`config.mk`:
```
export PLATFORM = asap7
export DESIGN_NAME = sweep_location_filter
export DESIGN_NICKNAME = d
export VERILOG_FILES = /design/src/rtl/sweep_location_filter.sv
export SDC_FILE = /design/constraint.sdc
export NUM_CORES = 1
export LEC_CHECK = 0
export ABC_CLOCK_PERIOD_IN_PS = 340
export BUFFER_PORTS_ARGS = -buffer_cell BUFx2_ASAP7_75t_R
export CAP_MARGIN = 20
export CORE_MARGIN = 1
export CORE_UTILIZATION = 47
export CORNER = TC
export CTS_CLUSTER_SIZE = 14
export DETAILED_ROUTE_END_ITERATION = 10
export HOLD_SLACK_MARGIN = 2.0
export PLACE_DENSITY = 0.66
export SKIP_CTS_REPAIR_TIMING = 1
export SLEW_MARGIN = 20
export SYNTH_ARGS = -nofsm -noshare
export SYNTH_HDL_FRONTEND = slang
export SYNTH_SLANG_ARGS = --single-unit
```
`constraint.sdc`:
```
# times in ps, capacitances in fF
create_clock -name vclock -period 340 [get_ports vclock]
set_input_delay 0 -clock vclock [delete_from_list [all_inputs] [get_ports vclock]]
set_output_delay 0 -clock vclock [all_outputs]
set_load 1 [all_outputs]
```
`src/rtl/sweep_location_filter.sv`:
```
// Servo sweep front-end: averages range samples per angle, rejects bad angles,
// and publishes the nearest valid return as a {angle, range} location word.
module sweep_location_filter #(
  parameter int          NUM_ANGLES        = 12,
  parameter int          SAMPLES_PER_ANGLE = 4,
  parameter int          SAMPLES_LOG2      = 2,
  parameter logic [7:0]  MIN_DIST          = 8'd2,
  parameter logic [7:0]  MAX_DIST          = 8'd200,
  parameter logic [23:0] TIMEOUT_CYCLES    = 24'd6_500_000
) (
  input  logic        vclock,
  input  logic        reset,
  input  logic        start,
  input  logic        sample_valid,
  input  logic [7:0]  sample_distance,
  input  logic [3:0]  sample_angle,
  output logic [3:0]  servo_angle,
  output logic        busy,
  output logic [11:0] location,
  output logic        new_data,
  output logic        no_target
);

  typedef enum logic [1:0] {IDLE, ACCUM, EVAL, PUBLISH} state_t;

  localparam int              SUM_W      = 8 + SAMPLES_LOG2;
  localparam int              CNT_W      = SAMPLES_LOG2 + 1;
  localparam logic [CNT_W-1:0] CNT_FULL  = CNT_W'(SAMPLES_PER_ANGLE);
  localparam logic [3:0]      LAST_ANGLE = 4'(NUM_ANGLES - 1);

  state_t           state, state_n;
  logic [SUM_W-1:0] sum, sum_n;
  logic [CNT_W-1:0] count, count_n, count_inc;
  logic             angle_ok, angle_ok_n;
  logic [23:0]      timer, timer_n;
  logic [7:0]       best_r, best_r_n;
  logic [3:0]       best_angle, best_angle_n;
  logic             best_valid, best_valid_n;
  logic [3:0]       servo_angle_n;
  logic [11:0]      location_n;
  logic             new_data_n;
  logic             no_target_n;
  logic             accept;
  logic             in_range;
  logic [7:0]       avg;

  assign busy      = (state != IDLE);
  assign accept    = (state == ACCUM) && sample_valid && (sample_angle == servo_angle);
  assign in_range  = (sample_distance >= MIN_DIST) && (sample_distance <= MAX_DIST);
  assign avg       = sum[SUM_W-1:SAMPLES_LOG2];
  assign count_inc = count + 1'b1;

  always_ff @(posedge vclock) begin
    if (reset) begin
      state       <= IDLE;
      sum         <= '0;
      count       <= '0;
      angle_ok    <= 1'b0;
      timer       <= '0;
      best_r      <= '0;
      best_angle  <= '0;
      best_valid  <= 1'b0;
      servo_angle <= '0;
      location    <= '0;
      new_data    <= 1'b0;
      no_target   <= 1'b0;
    end else begin
      state       <= state_n;
      sum         <= sum_n;
      count       <= count_n;
      angle_ok    <= angle_ok_n;
      timer       <= timer_n;
      best_r      <= best_r_n;
      best_angle  <= best_angle_n;
      best_valid  <= best_valid_n;
      servo_angle <= servo_angle_n;
      location    <= location_n;
      new_data    <= new_data_n;
      no_target   <= no_target_n;
    end
  end

  always_comb begin
    state_n       = state;
    sum_n         = sum;
    count_n       = count;
    angle_ok_n    = angle_ok;
    timer_n       = timer;
    best_r_n      = best_r;
    best_angle_n  = best_angle;
    best_valid_n  = best_valid;
    servo_angle_n = servo_angle;
    location_n    = location;
    new_data_n    = 1'b0;
    no_target_n   = no_target;

    case (state)
      IDLE: begin
        if (start) begin
          state_n       = ACCUM;
          servo_angle_n = '0;
          sum_n         = '0;
          count_n       = '0;
          angle_ok_n    = 1'b1;
          timer_n       = '0;
          best_r_n      = 8'hFF;
          best_angle_n  = '0;
          best_valid_n  = 1'b0;
          no_target_n   = 1'b0;
        end
      end
      ACCUM: begin
        if (accept) begin
          count_n = count_inc;
          timer_n = '0;
          if (in_range) sum_n = sum + SUM_W'(sample_distance);
          else          angle_ok_n = 1'b0;
          if (count_inc == CNT_FULL) state_n = EVAL;
        end else if (timer == TIMEOUT_CYCLES - 24'd1) begin
          angle_ok_n = 1'b0;
          state_n    = EVAL;
        end else begin
          timer_n = timer + 24'd1;
        end
      end
      EVAL: begin
        // Strict compare so an equal average at a later angle never displaces the earlier one
        if (angle_ok && (avg < best_r)) begin
          best_r_n     = avg;
          best_angle_n = servo_angle;
          best_valid_n = 1'b1;
        end
        if (servo_angle == LAST_ANGLE) begin
          state_n = PUBLISH;
          if (best_valid_n) begin
            location_n = {best_angle_n, best_r_n};
            new_data_n = 1'b1;
          end else begin
            no_target_n = 1'b1;
          end
        end else begin
          servo_angle_n = servo_angle + 4'd1;
          sum_n         = '0;
          count_n       = '0;
          timer_n       = '0;
          angle_ok_n    = 1'b1;
          state_n       = ACCUM;
        end
      end
      PUBLISH: state_n = IDLE;
      default: state_n = IDLE;
    endcase
  end

endmodule

```
* Word level (Yosys, flattened, before mapping)
Cells that the tools add are included.
Cells by class: mux-type cells 42, add/sub/neg operators 4, bitwise operators 2, eq/ne operators 17, order comparisons 3, reduce and logical (&&, ||, !) cells 18
Operators by type and width (count):
- 24-bit two-way mux | 4
- 24-bit one-hot mux with 3 select lines | 1
- 10-bit two-way mux | 4
- 10-bit one-hot mux with 3 select lines | 1
- 24-bit by 1-bit adder with 24-bit output, second input constant | 1
- 24-bit by 23-bit == test with 1-bit output, second input constant | 1
- 8-bit two-way mux | 2
- 4-bit one-hot mux with 2 select lines | 2
- 8-bit one-hot mux with 2 select lines | 1
- 4-bit two-way mux | 3
- 2-bit inequality test, second input constant | 6
- 4-bit AND reduction | 3
- 1-bit two-way mux | 11
- 10-bit by 8-bit adder with 10-bit output | 1
- 2-bit two-way mux | 5
- 5-bit AND reduction | 2
- 3-bit two-way mux | 3
- 3-bit one-hot mux with 3 select lines | 1
- 3-bit AND reduction | 3
- 8-bit by 2-bit >= comparator with 1-bit output, second input constant | 1
- 8-bit less-or-equal comparator, second input constant | 1
- 8-bit less-than comparator | 1
- 2-bit one-hot mux with 4 select lines | 1
- 3-bit by 2-bit inequality test with 1-bit output, second input constant | 2
- 17 further kinds | 25
Word-level totals: bits in registers 71, logic and storage cells 98, output and inout bits 19, input bits 16

* Longest topological paths before layout
Gate-level depths: netlist of the first run.
depth after elaboration 7, gate-level depth with buffers 11, depth with buffers taken out 11

* Worst setup path before layout of the first run
No wires, ideal clock.
path kind register to register, start register servo_angle[0], end register timer[22], required time 322.9 ps, setup time 17.1 ps, clock period less this slack 360.9 ps, cell stages (with the launch flop) 10, path slack -20.9 ps, data arrival time 343.8 ps, path buffers 1, cells stage by stage DFFHQNx1 > OR2x2 > OR5x2 > OA211x2 > BUFx6f > OAI21x1 > OR3x1 > OR2x2 > XOR2x1 > AND2x2
On the way: word-level cells in the longest chain between the ends 4, elaborated cells between the ends (all ways) 8, those cells by class 4 x eq/ne; 2 x mux; 2 x reduce/logical
Ends and longest elaborated chain:
- start: declaration | line 17 | output logic [3:0] servo_angle,
- start signal: assignment | line 76 | servo_angle <= servo_angle_n;
- 4-bit == test | line 48 | assign accept = (state == ACCUM) && sample_valid && (sample_angle == servo_angle);
- 1-bit logical AND | line 48
- 3-bit inequality test (no source line) / 24-bit two-way mux (equally long branches)
- 4-bit AND reduction (no source line) / 24-bit one-hot mux with 3 select lines (equally long branches)
- end signal: assignment | line 72 | timer <= timer_n;
- end: declaration | line 35 | logic [23:0] timer, timer_n;
Parallel ways exist; a longest one is shown, timed or not. A chain may end at the register's enable or synchronous reset.

* Worst setup path in the final report of the first run
start register servo_angle[2], end register timer[6]
Same word-level chain as after synthesis.

==> load_flow_metrics.sql, run 1 <==
INSERT INTO impl_metrics (metric_group, metric, value, unit) VALUES
('cells_and_area', 'drive_gt1_share', '40.8', '%'),
('cells_and_area', 'fillerInstances', '660', ''),
('sta', 'grt_setup_unrepaired', 'true', ''),
('setup_path', 'timing.critical_path.fanout_max', '6', ''),
('sta', 'report.final.slew_viol_count', '0', ''),
('setup_path', 'endpoint_kind', 'flop', ''),
('setup_path', 'rr_endpoint', 'timer[6]', ''),
('die', 'fp.dieW', '13.2', 'um'),
('flow_run', 'max_cap_check_violation_count', '0', ''),
('die', 'floorplan.core_area', '123', 'sq um'),
('detailed_routing', 'via_count', '4358', ''),
('power', 'design_power_total', '583', 'uW'),
('cells_and_area', 'number_of_antenna_diodes', '0', ''),
('cells_and_area', 'layout.cells.most_common', 'DFFHQNx1_ASAP7_75t_R', ''),
('synthesis', 'post_synth_top_area_share', '35.2', '%'),
('synthesis', 'netlist_area', '58.8', 'sq um'),
('die', 'floorplan.initialDensity', '47.8', '%'),
('hold_path', 'timing.hold.worst.class', 'in -> reg', ''),
('status', 'status', 'finished clean', ''),
('detailed_routing', 'routed_wire_length_per_instance', '1.78', 'um'),
('setup_path', 'worstPathArrival', '389', 'ps'),
('global_route', 'wire_length_of_the_first_global_routing_pass', '1.86', 'mm'),
('setup_path', 'crit_path_top_delay_cell', 'DFFHQNx2_ASAP7_75t_R', ''),
('synthesis', 'postSynthNetCount', '474', ''),
('sta', 'final_critical_path_required_period', '336', 'ps'),
('synthesis', 'synth.distinct_cells', '43', ''),
('sta', 'timing.max_slew.rel_slack', '77.0', '%'),
('cells_and_area', 'syn2layout_area_growth', '20.7', '%'),
('power', 'powerDensity', '8210', 'mW/mm^2'),
('hold_path', 'worst_hold_path.num_cells', '5', ''),
('sta', 'finalClockSkew', '4.09', 'ps'),
('die', 'die_height', '13.2', 'um'),
('clock_network', 'clock_network_latency_to_the_later_pin_of_the_worst_skew_pair', '65', 'ps'),
('setup_path', 'reg2regPathDepth', '10', ''),
('die', 'floorplan.rows', '41', ''),
('clock_network', 'clock_transition_at_the_registers_of_the_reported_paths', '23', 'ps'),
('sta', 'hold_ws', '5.57', 'ps'),
('placed_design', 'dp_hpwl', '855', 'um'),
('setup_path', 'timing.critical_path.from_type', 'flop', ''),
('clock_network', 'clock_tree_from_tritoncts', 'done', ''),
('setup_path', 'timing.reg2reg.setup_slack', '4', 'ps'),
('die', 'floorplan.io_pins', '35', ''),
('sta', 'tightest_slew', '73.6', 'ps'),
('synthesis', 'synth_area_leaders', 'DFFHQNx1_ASAP7_75t_R (35%), NAND2x1_ASAP7_75t_R (5.2%), OR3x1_ASAP7_75t_R (4.9%), INVx1_ASAP7_75t_R (3.9%), AND3x1_ASAP7_75t_R (3.9%)', ''),
('synthesis', 'ys_warn_count', '1', ''),
('clock_network', 'ctsLongestPathBuffers', '2', ''),
('setup_path', 'r2r-start', 'servo_angle[2]', ''),
('clock_network', 'numClockSinks', '71', ''),
('clock_network', 'cts-root-buf', 'BUFx4_ASAP7_75t_R', ''),
('detailed_routing', 'drt-initial-drc-count', '72', ''),
('global_route', 'grt_start_max_net_pins', '20', ''),
('synthesis', 'post_synth_top_flop', 'DFFHQNx1_ASAP7_75t_R', ''),
('synthesis', 'synthArstFlopShare', '0', '%'),
('setup_path', 'worst_path_required_time', '393', 'ps'),
('setup_path', 'family_with_the_most_delay_on_the_worst_path', 'simple AND/OR/NAND/NOR gates', ''),
('detailed_routing', 'residual_antenna_violating_net_count_after_detailed_routing', '0', ''),
('clock_network', 'cts_buffers', '9', ''),
('clock_network', 'cts.htree.levels', '3', ''),
('hold_path', 'min_from', 'sample_distance[0]', ''),
('setup_path', 'setup.worst_path.class', 'reg -> reg', ''),
('cells_and_area', 'layout.nets', '571', ''),
('synthesis', 'syn_inst_count', '457', ''),
('detailed_routing', 'wl', '1.14', 'mm'),
('setup_path', 'critical_path.max_stage_delay', '66', 'ps'),
('power', 'power.ir.vdd_worst', '5310', 'uV'),
('placed_design', 'number_of_buffers_added_on_ports', '34', ''),
('power', 'cellLeakagePower', '0.0695', 'uW'),
('sta', 'max_freq', '2980', 'MHz'),
('synthesis', 'fraction_of_the_yosys_area_taken_by_sequential_cells', '35.2', '%'),
('placed_design', 'routabilityCongestion', '0.527', ''),
('detailed_routing', 'remaining_drc_errors', '0', '');
-- kinds of logic after synthesis --
family                   after synthesis  share of synthesized area, %
adder cells (fa/ha/maj)                6                          1.46
flip-flops                            71                          35.2
buffers and inverters                 75                          6.99
AND/OR/NAND/NOR                      172                          26.7
XOR/XNOR                              24                          6.69
AO/OA/AOI/OAI                        109                          23.0
-- power breakdown --
part	internal, uW	switching [uW]
combinational	44.9	49.8
sequential	253	6.76
clock	135	92.1
-- cell type report --
| cell class | count | area [sq um] | share of cell area [%] |
|---|---|---|---|
| Multi-Input combinational cell | 311 | 34.2 | 48.2 |
| Clock buffer | 14 | 2.27 | 3.20 |
| Sequential cell | 71 | 20.7 | 29.2 |
| Tap cell | 82 | 2.39 | 3.37 |
| Inverter | 55 | 2.43 | 3.43 |
| Clock inverter | 2 | 0.146 | 0.205 |
| Timing Repair Buffer | 106 | 8.82 | 12.4 |
-- through the flow --
| stage | area, sq um | std cells | TNS (ps) | worst slack (ps) |
|---|---|---|---|---|
| floorplan | 59.0 | 457 | -89.0 | -17.7 |
| global placement | 67.1 | 606 | 0 | 3.48 |
| detailed placement | 67.1 | 606 | -2.04 | -1.43 |
| CTS | 69.5 | 622 | -2.70 | -2.21 |
| global route | 71.0 | 641 | -12.7 | -6.23 |
| finish | 71.0 | 641 | 0 | 3.90 |
-- worst reg2reg max path, stage by stage, from the launching register on --
cell	delay (ps)
DFFHQNx2_ASAP7_75t_R	66
BUFx3_ASAP7_75t_R	23
INVx2_ASAP7_75t_R	8
OR5x2_ASAP7_75t_R	51
OA211x2_ASAP7_75t_R	43
OAI21x1_ASAP7_75t_R	19
BUFx6f_ASAP7_75t_R	28
OR3x1_ASAP7_75t_R	26
NOR2x1_ASAP7_75t_R	15
XNOR2x2_ASAP7_75t_R	29
AND2x2_ASAP7_75t_R	19
-- registers in the layout, summed over array words and instances (netlist names), 2 cells and up --
register,cells
best_angle,4
servo_angle,4
best_r,8
location,12
state,2
timer,24
sum,10
count,3
-- worst max path at each step --
stage	start	to	slack [ps]	cells after the start
floorplan	servo_angle[2]	timer[21]	-18	8
global placement	timer[22]	timer[6]	3	9
detailed placement	timer[22]	timer[6]	-1	9
CTS	timer[22]	timer[6]	-2	9
global route	servo_angle[2]	timer[21]	-6	8
finish	servo_angle[2]	timer[6]	4	10
-- cells in the mapped netlist (all sizes together) (14+ instances only) --
library cell and n:
OR3 33, XNOR2 17, AO21 15, DFFHQN 71, AO32 15, NAND2 36, BUF 20, AND2 23
OR2 14, INV 55, OA21 20, AND3 26, NOR2 22
-- per-layer routing --
metal  vias up  global-route usage, %  routed length, um
M7           -                      0                  0
M6           0                      0                  0
M5           0                   2.27                 27
M4          30                   2.94                 88
M3         187                   15.9                549
M2        2367                   18.9                478
M1        1774                      -                  -
No activity file was read; power rests on OpenSTA's default activity.
==> inputs of run 2 (changes only) <==
--- a/config.mk
+++ b/config.mk
@@ -9,12 +9,12 @@
 export BUFFER_PORTS_ARGS = -buffer_cell BUFx2_ASAP7_75t_R
 export CAP_MARGIN = 20
 export CORE_MARGIN = 1
-export CORE_UTILIZATION = 47
+export CORE_UTILIZATION = 55
 export CORNER = TC
 export CTS_CLUSTER_SIZE = 14
 export DETAILED_ROUTE_END_ITERATION = 10
 export HOLD_SLACK_MARGIN = 2.0
-export PLACE_DENSITY = 0.66
+export PLACE_DENSITY = 0.76
 export SKIP_CTS_REPAIR_TIMING = 1
 export SLEW_MARGIN = 20
 export SYNTH_ARGS = -nofsm -noshare
==> run 2 against run 1 <==
Effect of this change:
- the flow now finishes with violations (negative setup slack)
- critical path depth down 2
- via count up 0.55%
- utilization up 8.7 points
- cell count down 0.31%
- sequential cell count unchanged
- combinational power about the same
- cell area down 1.1%
- clock skew up 3.0 ps
- first-iteration DRC count up 9.7%
- non-clock buffer count up 5
- sequential share of layout area up 0.33 points
- register-to-register slack worse by 15 ps
- critical endpoint is now timer[21]
- largest cell class unchanged
==> load_flow_metrics.sql, run 2 (synthesis gave the netlist of run 1 again) <==
INSERT INTO impl_metrics (metric_group, metric, value, unit) VALUES
('detailed_routing', 'drt-vias-per-instance', '6.86', ''),
('placed_design', 'placedInstanceArea', '67.1', 'sq um'),
('power', 'switching_fraction_of_total_power', '28.5', '%'),
('detailed_routing', 'via_count', '4382', ''),
('global_route', 'grt_pass1_vias', '4132', ''),
('cells_and_area', 'drive_gt1_share', '41.7', '%'),
('placed_design', 'dp_hpwl', '840', 'um'),
('cells_and_area', 'number_of_antenna_diodes', '0', ''),
('sta', 'setup_viol', '4', ''),
('power', 'power_frac_seq', '51.7', '%'),
('clock_network', 'clock_tree_from_tritoncts', 'done', ''),
('detailed_routing', 'wl', '1.13', 'mm'),
('power', 'share_clk_of_total_power', '29.4', '%'),
('die', 'die_height', '12.3', 'um'),
('setup_path', 'worstPathArrival', '402', 'ps'),
('status', 'violated_checks', 'negative setup slack', ''),
('sta', 'final_critical_path_setup_slack', '-11.2', 'ps'),
('clock_network', 'cts.htree.levels', '3', ''),
('detailed_routing', 'drt-initial-drc-count', '79', ''),
('sta', 'max_freq', '2850', 'MHz'),
('detailed_routing', 'remaining_drc_errors', '0', ''),
('placed_design', 'number_of_buffers_added_on_ports', '34', ''),
('detailed_routing', 'routed_wire_length_per_instance', '1.77', 'um'),
('sta', 'grt_setup_unrepaired', 'true', ''),
('setup_path', 'timing.critical_path.fanout_max', '8', ''),
('die', 'floorplan.rows', '38', ''),
('power', 'cellLeakagePower', '0.0687', 'uW'),
('global_route', 'grt_start_max_net_pins', '25', ''),
('global_route', 'groute.usage.overall', '9.35', '%'),
('cells_and_area', 'finish.cell_count_without_fillers', '639', ''),
('setup_path', 'worst_path_required_time', '391', 'ps'),
('global_route', 'wire_length_of_the_first_global_routing_pass', '1.87', 'mm'),
('power', 'power.ir.vdd_worst', '3540', 'uV'),
('cells_and_area', 'largest_register', 'timer', ''),
('sta', 'timing.max_slew.rel_slack', '57.6', '%'),
('detailed_routing', 'residual_antenna_violating_net_count_after_detailed_routing', '0', ''),
('placed_design', 'routabilityCongestion', '0.506', ''),
('sta', 'final_critical_path_required_period', '351', 'ps'),
('hold_path', 'timing.hold.worst.class', 'in -> reg', ''),
('setup_path', 'setup.worst_path.class', 'reg -> reg', ''),
('sta', 'min_period_over_period', '103', '%'),
('status', 'status', 'finished with violations', ''),
('clock_network', 'clock_network_latency_to_the_later_pin_of_the_worst_skew_pair', '65', 'ps'),
('flow_run', 'max_cap_check_violation_count', '0', ''),
('clock_network', 'ctsLongestPathBuffers', '2', ''),
('cells_and_area', 'stdcell_area', '70.2', 'sq um'),
('global_route', 'globalRouteOverflowTotal', '0', ''),
('power', 'powerDensity', '7160', 'mW/mm^2'),
('clock_network', 'clock_transition_at_the_registers_of_the_reported_paths', '38', 'ps'),
('cells_and_area', 'final_cell_mix', 'DFFHQNx1_ASAP7_75t_R (70), BUFx3_ASAP7_75t_R (67), BUFx2_ASAP7_75t_R (53)', ''),
('placed_design', 'dpl.cell_count', '604', ''),
('clock_network', 'numClockSinks', '71', ''),
('sta', 'final-hold-violation-count', '0', ''),
('cells_and_area', 'reg_top3', 'timer x24, location x12, sum x10', ''),
('cells_and_area', 'layout.cells.most_common', 'DFFHQNx1_ASAP7_75t_R', ''),
('sta', 'report.final.slew_viol_count', '0', ''),
('power', 'power.internal', '359', 'uW'),
('sta', 'tightest_slew', '136', 'ps'),
('cells_and_area', 'largest_register_ff_count', '24', ''),
('die', 'floorplan.initialDensity', '55.6', '%'),
('setup_path', 'timing.critical_path.from_type', 'flop', ''),
('die', 'fp.dieW', '12.3', 'um'),
('clock_network', 'cts_buffers', '9', ''),
('sta', 'finalClockSkew', '7.05', 'ps'),
('detailed_routing', 'drt_pass1_iterations', '2', ''),
('die', 'floorplan.io_pins', '35', ''),
('die', 'dieArea', '152', 'sq um'),
('clock_network', 'cts-root-buf', 'BUFx2_ASAP7_75t_R', ''),
('setup_path', 'endpoint_kind', 'flop', ''),
('die', 'floorplan.core_area', '106', 'sq um'),
('power', 'switching_power_total', '143', 'uW'),
('cells_and_area', 'syn2layout_area_growth', '19.3', '%'),
('cells_and_area', 'layout.nets', '576', ''),
('power', 'combinational_power_share', '18.9', '%');
[run 2: per-stage QoR]
stage          worst slack, ps  setup TNS, ps  hold slack (ps)  utilization, %  power, uW
2_1_floorplan            -17.7          -89.0             23.6               -        345
3_3_place_gp             -6.46          -8.05             46.6            63.4        360
3_5_place_dp             -16.8          -45.8             48.0            63.4        361
4_1_cts                  -21.3          -71.9            -27.0            64.7        499
5_1_grt                  -18.0          -74.7             4.04            66.4        516
6_report                 -11.2          -20.3             7.61            66.4        502
[run 2: per-layer routing]
metal,GRT usage (%),routed length [um]
M3,19.9,582
M5,2.52,26
M7,0,0
M2,20.5,439
M6,0,0
M4,2.33,84
[run 2: power groups by stage]
stage	Sequential [uW]	Combinational, uW	Clock (uW)
finish	260	94.8	148
CTS	260	90.7	149
global route	260	99.4	157
detailed placement	271	90.5	0
floorplan	270	74.6	0
global placement	271	89.3	0
[run 2: final cells by class]
cell class | instances | area, sq um
clock buffer | 13 | 1.25
inverter | 55 | 2.45
tap | 76 | 2.22
timing repair buffer | 111 | 9.14
clock inverter | 2 | 0.146
multi-input combinational | 311 | 34.3
fill | 559 | 35.6
sequential | 71 | 20.7
[run 2: worst paths after layout]
kind,startpoint,endpoint,slack [ps],depth (start not counted)
worst max-delay path,servo_angle[0],timer[21],-11,8
worst min-delay path,sample_distance[5],sum[5],8,5
worst max register to register,servo_angle[0],timer[21],-11,8
worst min register to register,count[0],count[0],61,1
[run 2: worst max-delay path, stage by stage, from the launching register on]
cell	delay [ps]
DFFHQNx1_ASAP7_75t_R	66
XNOR2x2_ASAP7_75t_R	39
OR3x1_ASAP7_75t_R	36
OAI21x1_ASAP7_75t_R	24
OAI21x1_ASAP7_75t_R	29
OR4x2_ASAP7_75t_R	57
OR4x1_ASAP7_75t_R	46
INVx2_ASAP7_75t_R	11
OA211x2_ASAP7_75t_R	26
